This design was run with a modified .lib file in place of the original IHP SG13G2 PDK's. Gate delays, capacitances and power were changed (see the excerpt below), so these are not the results of the original IHP SG13G2. The PDK's .lef, .gds and wire RC files are unchanged.

===== src/rtl/inventory_store_pkg.sv =====
// rtl/inventory_store_pkg.sv - shared types and default widths for the inventory store
package inv_pkg;

  localparam int unsigned INV_ADDR_W = 8;
  localparam int unsigned INV_DATA_W = 8;

  // Command opcodes; encoding 2'b11 is reserved and executes as a read.
  typedef enum logic [1:0] {
    OP_READ   = 2'b00,
    OP_ADD    = 2'b01,
    OP_REMOVE = 2'b10
  } op_e;

  // Response status codes.
  typedef enum logic [1:0] {
    ST_OK    = 2'b00,
    ST_SAT   = 2'b01,
    ST_UNDER = 2'b10
  } status_e;

  // Controller states.
  typedef enum logic [2:0] {
    INIT   = 3'd0,
    IDLE   = 3'd1,
    READ   = 3'd2,
    MODIFY = 3'd3,
    WRITE  = 3'd4,
    RESP   = 3'd5
  } state_e;

endpackage


===== src/rtl/inventory_store_ram.sv =====
// rtl/inventory_store_ram.sv - single-port quantity storage with registered read
module inv_ram #(
  parameter int ADDR_W = 8,
  parameter int DATA_W = 8
) (
  input  logic              clk,
  input  logic              we_i,
  input  logic [ADDR_W-1:0] addr_i,
  input  logic [DATA_W-1:0] wdata_i,
  output logic [DATA_W-1:0] rdata_o
);

  // The array has no reset; the controller's INIT sweep clears it.
  logic [DATA_W-1:0] mem_q [0:(1<<ADDR_W)-1];
  logic [DATA_W-1:0] rdata_q;

  // Write-first-free storage: write on we, read data registered every cycle.
  always_ff @(posedge clk) begin
    if (we_i) begin
      mem_q[addr_i] <= wdata_i;
    end
    rdata_q <= mem_q[addr_i];
  end

  assign rdata_o = rdata_q;

endmodule


===== src/rtl/inventory_store.sv =====
// rtl/inventory_store.sv - read-modify-write quantity store; option macro INV_UNDERFLOW_CLAMP_EN
module inventory_store
  import inv_pkg::*;
#(
  parameter int ADDR_W = INV_ADDR_W,
  parameter int DATA_W = INV_DATA_W
) (
  input  logic              clk,
  input  logic              rst_n,
  input  logic              req_valid,
  output logic              req_ready,
  input  logic [1:0]        req_op,
  input  logic [ADDR_W-1:0] req_code,
  input  logic [DATA_W-1:0] req_quant,
  output logic              rsp_valid,
  input  logic              rsp_ready,
  output logic [DATA_W-1:0] rsp_qty,
  output logic [1:0]        rsp_status,
  output logic              busy
);

  state_e            state_q, state_d;
  logic [ADDR_W-1:0] sweep_q, sweep_d;
  logic [1:0]        op_q, op_d;
  logic [ADDR_W-1:0] code_q, code_d;
  logic [DATA_W-1:0] quant_q, quant_d;
  logic [DATA_W-1:0] new_q, new_d;
  logic [1:0]        status_q, status_d;
  logic              wr_due_q, wr_due_d;
  logic              rsp_valid_q, rsp_valid_d;
  logic [DATA_W-1:0] rsp_qty_q, rsp_qty_d;
  logic [1:0]        rsp_status_q, rsp_status_d;

  logic              ram_we;
  logic [ADDR_W-1:0] ram_addr;
  logic [DATA_W-1:0] ram_wdata;
  logic [DATA_W-1:0] ram_rdata;

  // One extra bit catches both carry-out (saturation) and borrow (underflow).
  logic [DATA_W:0]   sum;
  logic [DATA_W:0]   diff;

  assign sum  = {1'b0, ram_rdata} + {1'b0, quant_q};
  assign diff = {1'b0, ram_rdata} - {1'b0, quant_q};

  inv_ram #(.ADDR_W(ADDR_W), .DATA_W(DATA_W)) u_ram (
    .clk     (clk),
    .we_i    (ram_we),
    .addr_i  (ram_addr),
    .wdata_i (ram_wdata),
    .rdata_o (ram_rdata)
  );

  // Register all controller state; reset restarts the clearing sweep.
  always_ff @(posedge clk or negedge rst_n) begin
    if (!rst_n) begin
      state_q      <= INIT;
      sweep_q      <= '0;
      op_q         <= OP_READ;
      code_q       <= '0;
      quant_q      <= '0;
      new_q        <= '0;
      status_q     <= ST_OK;
      wr_due_q     <= 1'b0;
      rsp_valid_q  <= 1'b0;
      rsp_qty_q    <= '0;
      rsp_status_q <= ST_OK;
    end else begin
      state_q      <= state_d;
      sweep_q      <= sweep_d;
      op_q         <= op_d;
      code_q       <= code_d;
      quant_q      <= quant_d;
      new_q        <= new_d;
      status_q     <= status_d;
      wr_due_q     <= wr_due_d;
      rsp_valid_q  <= rsp_valid_d;
      rsp_qty_q    <= rsp_qty_d;
      rsp_status_q <= rsp_status_d;
    end
  end

  // Next-state, RAM port control and the saturation/underflow arithmetic.
  always_comb begin
    state_d      = state_q;
    sweep_d      = sweep_q;
    op_d         = op_q;
    code_d       = code_q;
    quant_d      = quant_q;
    new_d        = new_q;
    status_d     = status_q;
    wr_due_d     = wr_due_q;
    rsp_valid_d  = rsp_valid_q;
    rsp_qty_d    = rsp_qty_q;
    rsp_status_d = rsp_status_q;
    ram_we       = 1'b0;
    ram_addr     = code_q;
    ram_wdata    = new_q;

    unique case (state_q)
      INIT: begin
        ram_we    = 1'b1;
        ram_addr  = sweep_q;
        ram_wdata = '0;
        sweep_d   = sweep_q + 1'b1;
        if (sweep_q == {ADDR_W{1'b1}}) begin
          state_d = IDLE;
        end
      end
      IDLE: begin
        ram_addr = req_code;
        if (req_valid) begin
          op_d    = req_op;
          code_d  = req_code;
          quant_d = req_quant;
          state_d = READ;
        end
      end
      READ: begin
        state_d = MODIFY;
      end
      MODIFY: begin
        state_d = WRITE;
        case (op_q)
          OP_ADD: begin
            wr_due_d = 1'b1;
            if (sum[DATA_W]) begin
              new_d    = {DATA_W{1'b1}};
              status_d = ST_SAT;
            end else begin
              new_d    = sum[DATA_W-1:0];
              status_d = ST_OK;
            end
          end
          OP_REMOVE: begin
            if (diff[DATA_W]) begin
              status_d = ST_UNDER;
`ifdef INV_UNDERFLOW_CLAMP_EN
              new_d    = '0;
              wr_due_d = 1'b1;
`else
              new_d    = ram_rdata;
              wr_due_d = 1'b0;
`endif
            end else begin
              new_d    = diff[DATA_W-1:0];
              status_d = ST_OK;
              wr_due_d = 1'b1;
            end
          end
          default: begin
            new_d    = ram_rdata;
            status_d = ST_OK;
            wr_due_d = 1'b0;
          end
        endcase
      end
      WRITE: begin
        ram_we       = wr_due_q;
        rsp_qty_d    = new_q;
        rsp_status_d = status_q;
        rsp_valid_d  = 1'b1;
        state_d      = RESP;
      end
      RESP: begin
        if (rsp_ready) begin
          rsp_valid_d = 1'b0;
          state_d     = IDLE;
        end
      end
      default: begin
        state_d = INIT;
      end
    endcase
  end

  assign req_ready  = (state_q == IDLE);
  assign busy       = (state_q != IDLE);
  assign rsp_valid  = rsp_valid_q;
  assign rsp_qty    = rsp_qty_q;
  assign rsp_status = rsp_status_q;

endmodule


===== config.mk =====
export PLATFORM = ihp-sg13g2
export DESIGN_NAME = inventory_store
export DESIGN_NICKNAME = d
export VERILOG_FILES = /design/src/rtl/inventory_store_pkg.sv /design/src/rtl/inventory_store_ram.sv /design/src/rtl/inventory_store.sv
export SDC_FILE = /design/constraint.sdc
export NUM_CORES = 2
export LEC_CHECK = 0
export ABC_AREA = 1
export BUFFER_PORTS_ARGS = -buffer_cell sg13g2_buf_1
export CAP_MARGIN = 30
export CORE_MARGIN = 20
export CORE_UTILIZATION = 50
export DETAILED_ROUTE_END_ITERATION = 10
export GPL_TIMING_DRIVEN = 0
export LIB_FILES = /design/modified/sg13g2_stdcell_typ_1p20V_25C.lib
export PLACE_DENSITY = 0.76
export REMOVE_ABC_BUFFERS = 1
export SYNTH_ARGS = -nofsm -noshare
export SYNTH_HDL_FRONTEND = slang
export SYNTH_SLANG_ARGS = --single-unit

===== constraint.sdc =====
create_clock -name clk -period 2.1 [get_ports clk]
set_clock_uncertainty 0.1 [all_clocks]
set_input_delay 0.21 -clock clk [delete_from_list [all_inputs] [get_ports clk]]
set_output_delay 0.21 -clock clk [all_outputs]
set_load 0.1 [all_outputs]

===== ihp-sg13g2_excerpts/config.mk =====
# Excerpt of ihp-sg13g2/config.mk
# The design's config.mk overrides what is set with ?=.
export DONT_USE_CELLS += \
sg13g2_lgcp_1 \
sg13g2_sighold \
sg13g2_slgcp_1 \
sg13g2_dfrbp_2
export CORE_MARGIN ?= 17.5
export PLACE_DENSITY ?= 0.65
export MIN_ROUTING_LAYER    ?= Metal2
export MAX_ROUTING_LAYER    ?= Metal5

===== ihp-sg13g2_excerpts/tech.lef =====
# Excerpt of ihp-sg13g2/lef/sg13g2_tech.lef
LAYER Metal1
  TYPE ROUTING ;
  DIRECTION HORIZONTAL ;
  PITCH 0.42 ;
  WIDTH 0.16 ;
END Metal1
LAYER Metal2
  TYPE ROUTING ;
  DIRECTION VERTICAL ;
  PITCH 0.48 ;
  WIDTH 0.20 ;
END Metal2
LAYER Metal3
  TYPE ROUTING ;
  DIRECTION HORIZONTAL ;
  PITCH 0.42 ;
  WIDTH 0.20 ;
END Metal3
LAYER Metal4
  TYPE ROUTING ;
  DIRECTION VERTICAL ;
  PITCH 0.48 ;
  WIDTH 0.20 ;
END Metal4
LAYER Metal5
  TYPE ROUTING ;
  DIRECTION HORIZONTAL ;
  PITCH 0.42 ;
  WIDTH 0.20 ;
END Metal5
# Excerpt of ihp-sg13g2/lef/sg13g2_stdcell.lef
SITE CoreSite
  CLASS CORE ;
  SIZE 0.48 BY 3.78 ;
END CoreSite

===== ihp-sg13g2_excerpts/setRC.tcl =====
# Excerpt of ihp-sg13g2/setRC.tcl
# kohm/um and pF/um, for estimates until the routed wires are extracted.
set_layer_rc -layer Metal2 -resistance 2.53519E-03 -capacitance 1.69121E-04
set_layer_rc -layer Metal3 -resistance 1.54329E-03 -capacitance 1.82832E-04
set_layer_rc -layer Metal4 -resistance 6.31424E-04 -capacitance 1.66454E-04
set_layer_rc -layer Metal5 -resistance 6.84051E-04 -capacitance 8.57431E-05
set_wire_rc -signal -resistance 2.07259E-03 -capacitance 1.73072E-04
set_wire_rc -clock -resistance 2.48603E-03 -capacitance 1.44812E-04

===== ihp-sg13g2_excerpts/modified/cells.lib =====
/* modified .lib: these are not the original PDK's values */
/* Excerpt of the modified library that the flow read. Cells: for some kinds of gate, the type with
   the most instances after synthesis. Some cells of the worst setup path after layout are included.
   Delay tables are given for some arcs of that path, cut to the rows and columns near its slews and
   loads. The other tables are samples, cut to their first index points. Other cells, attributes and
   tables are omitted. */
/* /design/modified/sg13g2_stdcell_typ_1p20V_25C.lib (modified) */
library (sg13g2_stdcell_typ_1p20V_25C) {
  delay_model : table_lookup;
  capacitive_load_unit (1,pf);
  leakage_power_unit : "1pW";
  time_unit : "1ns";
  voltage_unit : "1V";
  nom_voltage : 1.2;
  power_lut_template (POWER_7x7ds1) {
    variable_1 : input_transition_time;
    variable_2 : total_output_net_capacitance;
  }
  lu_table_template (TIMING_DELAY_7x7ds1) {
    variable_1 : input_net_transition;
    variable_2 : total_output_net_capacitance;
  }
  power_lut_template (passive_POWER_7x1ds1) {
    variable_1 : input_transition_time;
  }
  cell (sg13g2_a22oi_1) {
    area : 10.8486;
    cell_leakage_power : 47.2141;
    pin (Y) {
      direction : "output";
      function : "!((A1*A2)+(B1*B2))";
      timing () {
        related_pin : "A1";
        timing_sense : negative_unate;
        timing_type : combinational;
        cell_rise (TIMING_DELAY_7x7ds1) {
          index_1 ("0.0186, 0.0966, 0.174");
          index_2 ("0.001, 0.0234, 0.039");
          values ( \
            "0.0627273, 0.215238, 0.31986", \
            "0.0951525, 0.253873, 0.358927", \
            "0.114435, 0.286032, 0.392025" \
          );
        }
      }
    }
    pin (A1) {
      direction : "input";
      capacitance : 0.00310361;
    }
    pin (A2) {
      direction : "input";
      capacitance : 0.00309569;
    }
    pin (B1) {
      direction : "input";
      capacitance : 0.00303787;
    }
    pin (B2) {
      direction : "input";
      capacitance : 0.00301539;
    }
  }
  cell (sg13g2_and2_1) {
    area : 9.072;
    cell_leakage_power : 66.0528;
    pin (X) {
      direction : "output";
      function : "(A*B)";
    }
    pin (A) {
      direction : "input";
      capacitance : 0.00241543;
    }
    pin (B) {
      direction : "input";
      capacitance : 0.00240931;
    }
  }
  cell (sg13g2_and2_2) {
    area : 10.8864;
    pin (X) {
      direction : "output";
      function : "(A*B)";
      timing () {
        related_pin : "A";
        timing_sense : positive_unate;
        timing_type : combinational;
        cell_rise (TIMING_DELAY_7x7ds1) {
          index_1 ("0.174, 0.3294");
          index_2 ("0.001, 0.0468, 0.078");
          values ( \
            "0.140133, 0.218288, 0.261082", \
            "0.176976, 0.258854, 0.301201" \
          );
        }
      }
    }
    pin (A) {
      direction : "input";
      capacitance : 0.00241171;
    }
    pin (B) {
      direction : "input";
      capacitance : 0.00242556;
    }
  }
  cell (sg13g2_buf_4) {
    area : 14.5152;
    cell_leakage_power : 249.642;
    pin (X) {
      direction : "output";
      function : "A";
      timing () {
        related_pin : "A";
        timing_sense : positive_unate;
        timing_type : combinational;
        cell_fall (TIMING_DELAY_7x7ds1) {
          index_1 ("0.0186, 0.0966");
          index_2 ("0.001, 0.0936");
          values ( \
            "0.0761824, 0.154508", \
            "0.121811, 0.201367" \
          );
        }
      }
    }
    pin (A) {
      direction : "input";
      capacitance : 0.00407237;
    }
  }
  cell (sg13g2_dfrbpq_1) {
    area : 48.9888;
    cell_leakage_power : 239.943;
    pin (Q) {
      direction : "output";
      function : "IQ";
    }
    pin (CLK) {
      direction : "input";
      capacitance : 0.00240962;
      internal_power () {
        rise_power (passive_POWER_7x1ds1) {
          index_1 ("0.0186, 0.0966, 0.174");
          values ( \
            "0.0174539, 0.0168436, 0.0168853" \
          );
        }
      }
    }
    pin (D) {
      direction : "input";
      capacitance : 0.00123507;
    }
    pin (RESET_B) {
      direction : "input";
      capacitance : 0.00442539;
    }
    ff (IQ,IQN) {
      clear : "RESET_B'";
      clocked_on : "CLK";
      next_state : "D";
    }
  }
  cell (sg13g2_dfrbpq_2) {
    area : 50.8032;
    pin (Q) {
      direction : "output";
      function : "IQ";
      timing () {
        related_pin : "CLK";
        timing_sense : non_unate;
        timing_type : rising_edge;
        cell_fall (TIMING_DELAY_7x7ds1) {
          index_1 ("0.0186, 0.0966");
          index_2 ("0.001, 0.0468, 0.078");
          values ( \
            "0.145113, 0.199377, 0.229878", \
            "0.177805, 0.232006, 0.262541" \
          );
        }
      }
    }
    pin (CLK) {
      direction : "input";
      capacitance : 0.00241778;
    }
    pin (D) {
      direction : "input";
      capacitance : 0.00123825;
    }
    pin (RESET_B) {
      direction : "input";
      capacitance : 0.00446373;
    }
    ff (IQ,IQN) {
      clear : "RESET_B'";
      clocked_on : "CLK";
      next_state : "D";
    }
  }
  cell (sg13g2_inv_1) {
    area : 5.4432;
    cell_leakage_power : 32.7617;
    pin (Y) {
      direction : "output";
      function : "!(A)";
    }
    pin (A) {
      direction : "input";
      capacitance : 0.00326889;
    }
  }
  cell (sg13g2_inv_16) {
    area : 34.4736;
    pin (Y) {
      direction : "output";
      function : "!(A)";
      timing () {
        related_pin : "A";
        timing_sense : negative_unate;
        timing_type : combinational;
        cell_fall (TIMING_DELAY_7x7ds1) {
          index_1 ("0.0186, 0.0966");
          index_2 ("0.001, 0.3744");
          values ( \
            "0.0281796, 0.112998", \
            "0.0516069, 0.180546" \
          );
        }
      }
    }
    pin (A) {
      direction : "input";
      capacitance : 0.0496363;
    }
  }
  cell (sg13g2_mux2_1) {
    area : 18.144;
    cell_leakage_power : 150.267;
    pin (X) {
      direction : "output";
      function : "(!S*A0)+(S*A1)";
      timing () {
        related_pin : "A0";
        timing_sense : positive_unate;
        timing_type : combinational;
        cell_rise (TIMING_DELAY_7x7ds1) {
          index_1 ("0.0186, 0.0966");
          index_2 ("0.001, 0.0234, 0.039");
          values ( \
            "0.109645, 0.207655, 0.269261", \
            "0.158932, 0.257404, 0.319144" \
          );
        }
      }
    }
    pin (A0) {
      direction : "input";
      capacitance : 0.00272494;
    }
    pin (A1) {
      direction : "input";
      capacitance : 0.00282692;
    }
    pin (S) {
      direction : "input";
      capacitance : 0.0049493;
    }
  }
  cell (sg13g2_nand2_1) {
    area : 7.2576;
    cell_leakage_power : 46.31;
    pin (Y) {
      direction : "output";
      function : "!(A*B)";
      timing () {
        related_pin : "B";
        timing_sense : negative_unate;
        timing_type : combinational;
        cell_fall (TIMING_DELAY_7x7ds1) {
          index_1 ("0.0966, 0.174");
          index_2 ("0.001, 0.0234");
          values ( \
            "0.0620822, 0.171662", \
            "0.07693, 0.204213" \
          );
        }
      }
      internal_power () {
        related_pin : "B";
        rise_power (POWER_7x7ds1) {
          index_1 ("0.0186, 0.0966, 0.174");
          index_2 ("0.001, 0.0234");
          values ( \
            "0.00164961, 0.00177438", \
            "0.0015206, 0.00165926", \
            "0.00161898, 0.00160711" \
          );
        }
      }
    }
    pin (A) {
      direction : "input";
      capacitance : 0.0034054;
    }
    pin (B) {
      direction : "input";
      capacitance : 0.00351418;
    }
  }
  cell (sg13g2_nor2b_1) {
    area : 9.072;
    cell_leakage_power : 57.3135;
    pin (Y) {
      direction : "output";
      function : "!(A+!B_N)";
    }
    pin (A) {
      direction : "input";
      capacitance : 0.00391746;
    }
    pin (B_N) {
      direction : "input";
      capacitance : 0.00303635;
    }
  }
  cell (sg13g2_nor3_2) {
    area : 16.3296;
    pin (Y) {
      direction : "output";
      function : "!(A+B+C)";
      timing () {
        related_pin : "B";
        timing_sense : negative_unate;
        timing_type : combinational;
        cell_rise (TIMING_DELAY_7x7ds1) {
          index_1 ("0.174, 0.3294");
          index_2 ("0.001, 0.0468, 0.078");
          values ( \
            "0.149479, 0.467532, 0.666331", \
            "0.175416, 0.539533, 0.743197" \
          );
        }
      }
    }
    pin (A) {
      direction : "input";
      capacitance : 0.00771798;
    }
    pin (B) {
      direction : "input";
      capacitance : 0.00770741;
    }
    pin (C) {
      direction : "input";
      capacitance : 0.00746628;
    }
  }
  cell (sg13g2_o21ai_1) {
    area : 9.072;
    cell_leakage_power : 51.9224;
    pin (Y) {
      direction : "output";
      function : "!((A1+A2)*B1)";
      timing () {
        related_pin : "A2";
        timing_sense : negative_unate;
        timing_type : combinational;
        cell_rise (TIMING_DELAY_7x7ds1) {
          index_1 ("0.0186, 0.0966, 0.174, 0.3294");
          index_2 ("0.001, 0.0234, 0.039");
          values ( \
            "0.0748593, 0.276946, 0.414382", \
            "0.112509, 0.32255, 0.460436", \
            "0.138934, 0.367098, 0.505545", \
            "0.177057, 0.44991, 0.596516" \
          );
        }
      }
      internal_power () {
        related_pin : "B1";
        rise_power (POWER_7x7ds1) {
          index_1 ("0.0186, 0.0966");
          index_2 ("0.001, 0.0234, 0.039");
          values ( \
            "0.00155353, 0.00202463, 0.00201764", \
            "0.00141284, 0.00180812, 0.00184387" \
          );
        }
      }
    }
    pin (A1) {
      direction : "input";
      capacitance : 0.00407958;
    }
    pin (A2) {
      direction : "input";
      capacitance : 0.00404213;
    }
    pin (B1) {
      direction : "input";
      capacitance : 0.00388365;
    }
  }
  cell (sg13g2_tiehi) {
    area : 7.2576;
    cell_leakage_power : 30.1944;
    pin (L_HI) {
      direction : "output";
      function : "1";
    }
  }
  cell (sg13g2_xnor2_1) {
    area : 14.5152;
    cell_leakage_power : 75.9591;
    pin (Y) {
      direction : "output";
      function : "!(A^B)";
      timing () {
        related_pin : "A";
        timing_sense : non_unate;
        timing_type : combinational;
        cell_rise (TIMING_DELAY_7x7ds1) {
          index_1 ("0.0186, 0.0966, 0.174");
          index_2 ("0.001, 0.0234");
          values ( \
            "0.0489565, 0.167773", \
            "0.073744, 0.196725", \
            "0.0891425, 0.22173" \
          );
        }
      }
    }
    pin (A) {
      direction : "input";
      capacitance : 0.0059591;
    }
    pin (B) {
      direction : "input";
      capacitance : 0.00539361;
    }
  }
}

# results with the modified .lib
Word-level counts from Yosys, hierarchy flattened
Memory sizes are Yosys's and may differ from the RTL's. A register that Yosys moved wholly into a read port is not among the register bits.
Index checks and enable logic that the tools add are counted.
{ "op_classes": {"add_sub_neg": 3, "eq_ne": 12, "muxes": 19, "reduce_logical": 5} }
{ "ops": {"columns": ["op", "n"], "rows": [
  ["$pmux W8 S2", 2],
  ["$mux W8", 3],
  ["$pmux W3 S6", 1],
  ["$add A8 B8 Y9", 1],
  ["$mux W3", 3],
  ["$sub A8 B8 Y9", 1],
  ["$add A8 B1 Y8 const B", 1],
  ["$eq A8 B8 Y1 const B", 1],
  ["$eq A3 B2 Y1 const B", 2],
  ["$eq A3 B3 Y1 const B", 2],
  ["$ne A2 B2 Y1 const B", 3],
  ["$pmux W1 S2", 3],
  ["$mux W1", 5],
  ["$pmux W2 S2", 1],
  ["$reduce_and A2 Y1", 2],
  ["$eq A3 B1 Y1 const B", 1],
  ["$logic_not A3 Y1", 1],
  ["$ne A3 B1 Y1 const B", 1],
  ["$reduce_and A3 Y1", 1],
  ["$eq A2 B1 Y1 const B", 1],
  ["$eq A2 B2 Y1 const B", 1],
  ["$mux W2", 1],
  ["$reduce_bool A2 Y1", 1]
]} }
{ "totals": {"regBits": 51, "ram_bits": 2048, "input_bits": 22, "wordCells": 51, "memories": 1} }
{ "mem_list": {"columns": ["name", "words", "word_bits", "read_ports", "rd_clocked_by_memory_dff", "wr", "line_no", "text"], "rows": [
  ["u_ram.mem_q", 256, 8, 1, 1, 1, "inventory_store_ram.sv:14", "logic [DATA_W-1:0] mem_q [0:(1<<ADDR_W)-1];"]
]} }

Longest topological paths before layout
{ "logic_depth": {"ltp_word": 4, "ltp_mapped": 23} }

Cells and area by module
A second synthesis with hierarchy kept.
{ "unflattened": {"cells_unflattened": 11818, "area_unflattened_um2": 197918.9} }
{ "by_module_without_submodules": {"columns": ["module", "n_inst", "cells_per_inst", "area_each_um2", "seq_area_each_um2"], "rows": [
  ["inv_ram", 1, 11463, 192642.7, 100721.0],
  ["inventory_store", 1, 355, 5276.2, 2498.4]
]} }

Worst setup path after synthesis
OpenSTA, ideal clock, no wires.
{ "synth_path": {"kind": "register to register", "startpoint": "register state_q[1]", "endpoint": "memory u_ram.mem_q[181][0]", "setup_ns": 0.118, "arrival_ns": 2.230, "setup_slack_ns": -0.348, "path_stages_with_launch": 20, "path_buffers": 9, "synth_period_minus_slack_ns": 2.448, "cell_sequence": "dfrbpq_1 -> buf_8 -> nor2_2 -> buf_8 -> nand2_2 -> buf_8 -> inv_4 -> nand2_1 -> nand3_1 -> buf_8 -> nor2b_2 -> buf_8 -> inv_4 -> nor2_1 -> buf_8 -> buf_16 -> nand2_2 -> buf_4 -> buf_8 -> o21ai_1"} }
{ "synth_via": {"word_cells_on_any_way": 8, "classes_between": "eq/ne (2); mux (5); reduce/logical (1)"} }
{ "synth_lines": {"columns": ["item", "line_no", "text"], "rows": [
  ["start, declared", "inventory_store.sv:22", "state_e state_q, state_d;"],
  ["start signal, assigned", "inventory_store.sv:69", "state_q <= state_d;"],
  ["$eq A3 B1 Y1", null, null],
  ["via req_ready", "inventory_store.sv:11", "output logic req_ready,"],
  ["$pmux W8 S2", "inventory_store.sv:100", "unique case (state_q)"],
  ["end, declared", "inventory_store_ram.sv:14", null]
]} }
The timed path passes the listed nets, and every way through them passes these cells.

Final worst setup path
{ "layout_path": {"startpoint": "register state_q[1]", "endpoint": "memory u_ram.mem_q[0][1]"} }
{ "layout_via": {"elab_chain_len": 4, "word_cells_on_any_way": 8, "classes_between": "eq/ne (2); mux (5); reduce/logical (1)"} }
{ "layout_lines": {"columns": ["item", "line_no", "text"], "rows": [
  ["$eq A3 B3 Y1 or $logic_not A3 Y1 (tied branches)", "inventory_store.sv:100", null],
  ["$pmux W1 S2", "inventory_store.sv:100", null],
  ["$mux W1", "inventory_store_ram.sv:19", "if (we_i) begin"],
  ["$mux W1 (implied by the code)", "inventory_store_ram.sv:20", "mem_q[addr_i] <= wdata_i;"]
]} }
Several ways; a longest one is shown, not always the timed one.

Use of the excerpt's cells after synthesis
{ "synth_cell_usage": {"columns": ["cell_type", "n", "total_area_um2"], "rows": [
  ["nand2_1", 3982, 28899.8],
  ["dfrbpq_1", 2107, 103219.4],
  ["o21ai_1", 2064, 18724.6],
  ["and2_1", 597, 5416.0],
  ["a22oi_1", 474, 5142.2],
  ["buf_4", 437, 6343.1],
  ["nor2b_1", 216, 1959.6],
  ["inv_1", 37, 201.4],
  ["mux2_1", 17, 308.4],
  ["xnor2_1", 11, 159.7],
  ["inv_16", 1, 34.5],
  ["tiehi", 1, 7.3],
  ["other types (22)", 1608, 20586.2],
  ["total", 11552, 191002.1]
]} }

Slew, load and delay along the final worst setup path
Extracted parasitics: loads include the wires, and delays are computed at the effective capacitance, not at the whole load.
{ "layout_path_start": {"kind": "register to register", "launch_clk_at_ns": 0.5852} }
{ "layout_path_arcs": {"columns": ["cell_type", "arc", "edge_in_out", "input_wire_delay_ns", "input_transition_ns", "load_pF", "arc_delay_ns"], "rows": [
  ["dfrbpq_2", "CLK to Q", "rise to fall", 0.0000, 0.0290, 0.0161, 0.1671],
  ["nor2_2", "A to Y", "fall to rise", 0.0004, 0.0326, 0.0119, 0.1106],
  ["buf_8", "A to X", "rise to rise", 0.0001, 0.0962, 0.0740, 0.1487],
  ["inv_16", "A to Y", "rise to fall", 0.0017, 0.0619, 0.0283, 0.0491],
  ["buf_16", "A to X", "fall to fall", 0.0005, 0.0299, 0.0332, 0.0905],
  ["nand2_2", "A to Y", "fall to rise", 0.0003, 0.0272, 0.0107, 0.0385],
  ["nand3_1", "C to Y", "rise to fall", 0.0002, 0.0394, 0.0056, 0.0959],
  ["buf_4", "A to X", "fall to fall", 0.0001, 0.0822, 0.0343, 0.1414],
  ["buf_8", "A to X", "fall to fall", 0.0014, 0.0502, 0.0246, 0.1054],
  ["buf_16", "A to X", "fall to fall", 0.0003, 0.0309, 0.0889, 0.1008],
  ["buf_1", "A to X", "fall to fall", 0.0012, 0.0389, 0.0691, 0.2652],
  ["nor3_2", "B to Y", "fall to rise", 0.0028, 0.2651, 0.0212, 0.3169],
  ["and2_2", "A to X", "rise to rise", 0.0004, 0.2649, 0.0597, 0.2584],
  ["buf_8", "A to X", "rise to rise", 0.0006, 0.1298, 0.1974, 0.2076],
  ["buf_8", "A to X", "rise to rise", 0.0004, 0.1334, 0.1782, 0.2086],
  ["nand2_1", "B to Y", "rise to fall", 0.0024, 0.1262, 0.0208, 0.1702],
  ["buf_1", "A to X", "fall to fall", 0.0000, 0.2053, 0.0459, 0.2682],
  ["buf_1", "A to X", "fall to fall", 0.0008, 0.1801, 0.0395, 0.2448],
  ["o21ai_1", "A2 to Y", "fall to rise", 0.0003, 0.1561, 0.0036, 0.1587]
]} }
{ "layout_path_end": {"arrival_ns": 3.7457, "t_required_ns": 2.4637, "setup_slack_ns": -1.2820} }

# results with the modified .lib
==> results.md <==
- Starting Density: 50.5%
- Required @ worst endpoint: 2.46 ns
- Hold crit path type: reg2reg
- Final Hold Fails: 0
- Max Fanout on Critical Path: 8
- Tap Cells: 0
- Peak supply drop: about 0.058 V
- Initial DRC count: around 8,400
- Share of layout cells above drive strength 1: approximately 11%
- Final #Nets: ~15,000
- Clock latency on the worst-skew pair: about 0.59 ns
- Leakage dissipation: a little under 6000 nW
- Status: finished with violations
- Startpoint types: register
- Final ANT Viol Nets: 0
- Design area: around 230,000 µm²
- Fmax: between 200 and 300 MHz
- Final Total Pwr: 199 mW
- Worst-Margin Slew: between 0.5 and 0.6 ns
- Bufs on Longest Clock Path: 4
- Total GRT Usage: between 10% and 20%
- Vias in the first global route: 85,800
- Commonest non-fill, non-tap cell in the layout: nand2_1
- Die Ht: 658 µm
- Total Neg Setup Slack: -2015.01 ns
- Max-Cap Viols: 0
- Initial antenna violation count: 4
- YS warnings: 1
- H-tree levels: 6
- WL/cell: 33.9 µm
- R2R Setup Slk: -1.28 ns
- Drt drc: 0
- CTS root buf: buf_16
- RSZ-0062 raised after global routing: yes
- DP Area: between 150,000 and 200,000 µm²
- Via count: just over 90,000
- Max-fanout violation count: 2
- Max-slew violations: 0
- Largest net degree at the start of global routing: 17
- DP Wirelength: approximately 350,000 µm
- Vias per inst: about 6.4
- GP Congestion: about 0.46
- CTS tree: built
- Cell area after synthesis: roughly 190,000 µm²
- Fin crit share: 161%
- IO Pins: 35
- Routed WL: between 400,000 and 500,000 µm
- Final setup violation count: 2,075
- Row count: 162
- Drt pass-1 iters: 5
- Crit Path Category: reg2reg
- Reg clk slew, reported paths: 0.03 ns
- Gate Count Post-Synth: about 12,000
- CTS Buf Count: roughly 350
- I/O Buffers: 34
- Full die area: 433,000 µm²
- Die X: 658 µm
- Slew HR: between 70% and 80%
- Clock Sinks: about 2,100
- First-pass GRT wire length: 693,000 µm
- Pre-CTS setup slack: -5.92 ns
- Final WS setup: -1.28 ns
- Arrival time at the worst endpoint: between 3 and 4 ns
- Synth Register Bits: between 2,000 and 2,500
- Grt total ovfl: 0
- Area growth, synth to finish: 18.8%
- Period minus WS final: approximately 3.4 ns
- Syn_area_per_cell: between 15 and 20 µm²
- PwrDens: between 800 and 900 nW/µm²
- Most frequent cells in the layout: nand2_1, dfrbpq_1, o21ai_1
- Core area: 378,000 µm²
- CP endpoint kind: register
- Post-synthesis sequential area ratio: between 50% and 60%
- Synth cell types: 34
- Failing checks: fanout limit, setup timing
-- routing by layer --
metal	routed length, µm	track usage [%]
Metal2	221000	32.3
Metal4	54500	1.53
Metal3	216000	22.4
Metal5	2950	0.123
-- kinds of logic after synthesis --
kind of cell           Yosys count  synth area share [%]
AND/OR/NAND/NOR               5375                  21.9
AO/OA/AOI/OAI                 2776                  13.6
flip-flops                    2107                  54.0
buffers and inverters         1254                  10.1
XOR/XNOR                        22                 0.167
multiplexers                    17                 0.161
other                            1               0.00380
-- stage by stage --
stage / cells / utilization, % / hold slack (ns)
after floorplan: 12400 / - / 0.131
after global placement: 12400 / 49.5 / 0.145
after detailed placement: 13900 / 52.4 / 0.156
after CTS: 14400 / 58.5 / 0.0279
after global routing: 14600 / 60.0 / 0.0423
final: 14600 / 60.0 / 0.166
-- critical path, cell delays in order, from the launching register on --
cell,delay [ns]
dfrbpq_2,0.17
nor2_2,0.11
buf_8,0.15
inv_16,0.05
buf_16,0.09
nand2_2,0.04
nand3_1,0.10
buf_4,0.14
buf_8,0.11
buf_16,0.10
buf_1,0.27
nor3_2,0.32
and2_2,0.26
buf_8,0.21
buf_8,0.21
nand2_1,0.17
buf_1,0.27
buf_1,0.24
o21ai_1,0.16
-- synth_stat cells, drive strengths merged --
cell type,n,area [µm²]
xnor2,11,160
nor3,3,27.2
xor2,11,160
and3,4,50.8
a22oi,474,5140
nand4,22,240
nand2b,8,72.6
nor2,83,686
o21ai,2064,18700
a21oi,236,2140
nor4,1,10.9
mux2,17,308
tiehi,1,7.26
nand3b,4,50.8
a21o,2,25.4
buf,1201,18900
nand2,4137,30600
and2,597,5420
nand3,298,2700
inv,53,388
nor2b,218,1980
dfrbpq,2107,103000
-- report_power, final --
part | total [mW] | internal [mW] | switching, mW
registers | 102 | 99.5 | 2.41
logic | 49.5 | 16.9 | 32.6
clock network | 47.9 | 35.2 | 12.7
-- final cells by class --
| class | instances | area [µm²] |
|---|---|---|
| tie cells | 2056 | 14900 |
| diodes | 4 | 21.8 |
| flip-flops and latches | 2107 | 103000 |
| multi-input cells | 8190 | 69100 |
| repair buffers | 1818 | 22400 |
| clock buffers | 369 | 16700 |
| fillers | 18600 | 151000 |
| clock inverters | 1 | 10.9 |
| inverters | 53 | 423 |
-- timing repair --
| item | CTS | global route |
|---|---|---|
| endpoints found under the setup margin | 2084 | 2078 |
| pin swaps | 64 | 78 |
| setup buffers | 125 | 178 |
| hold buffers | 24 | 0 |
| hold endpoints to repair | 24 | 0 |
| resized for setup | 1231 | 576 |
-- final timing paths --
path / from / endpoint / cells past startpoint
max in group asynchronous: rst_n / quant_q[4] / 5
hold / removal: sweep_q[2] / sweep_q[2] / 1
setup reg to reg: state_q[1] / u_ram.mem_q[0][1] / 18
hold reg to reg: sweep_q[2] / sweep_q[2] / 1
min in group asynchronous: rst_n / wr_due_q / 3
setup / recovery: state_q[1] / u_ram.mem_q[0][1] / 18
-- state kept, by name, summed over array words and instances (netlist names) --
| name | count |
|---|---|
| rsp_qty | 8 |
| wr_due_q | 1 |
| status_q | 2 |
| new_q | 8 |
| quant_q | 8 |
| state_q | 3 |
| rsp_status | 2 |
| code_q | 8 |
| u_ram.rdata_o | 8 |
| rsp_valid | 1 |
| op_q | 2 |
| u_ram.mem_q | 2048 |
| sweep_q | 8 |
No activity file was read; power rests on OpenSTA's default activity.
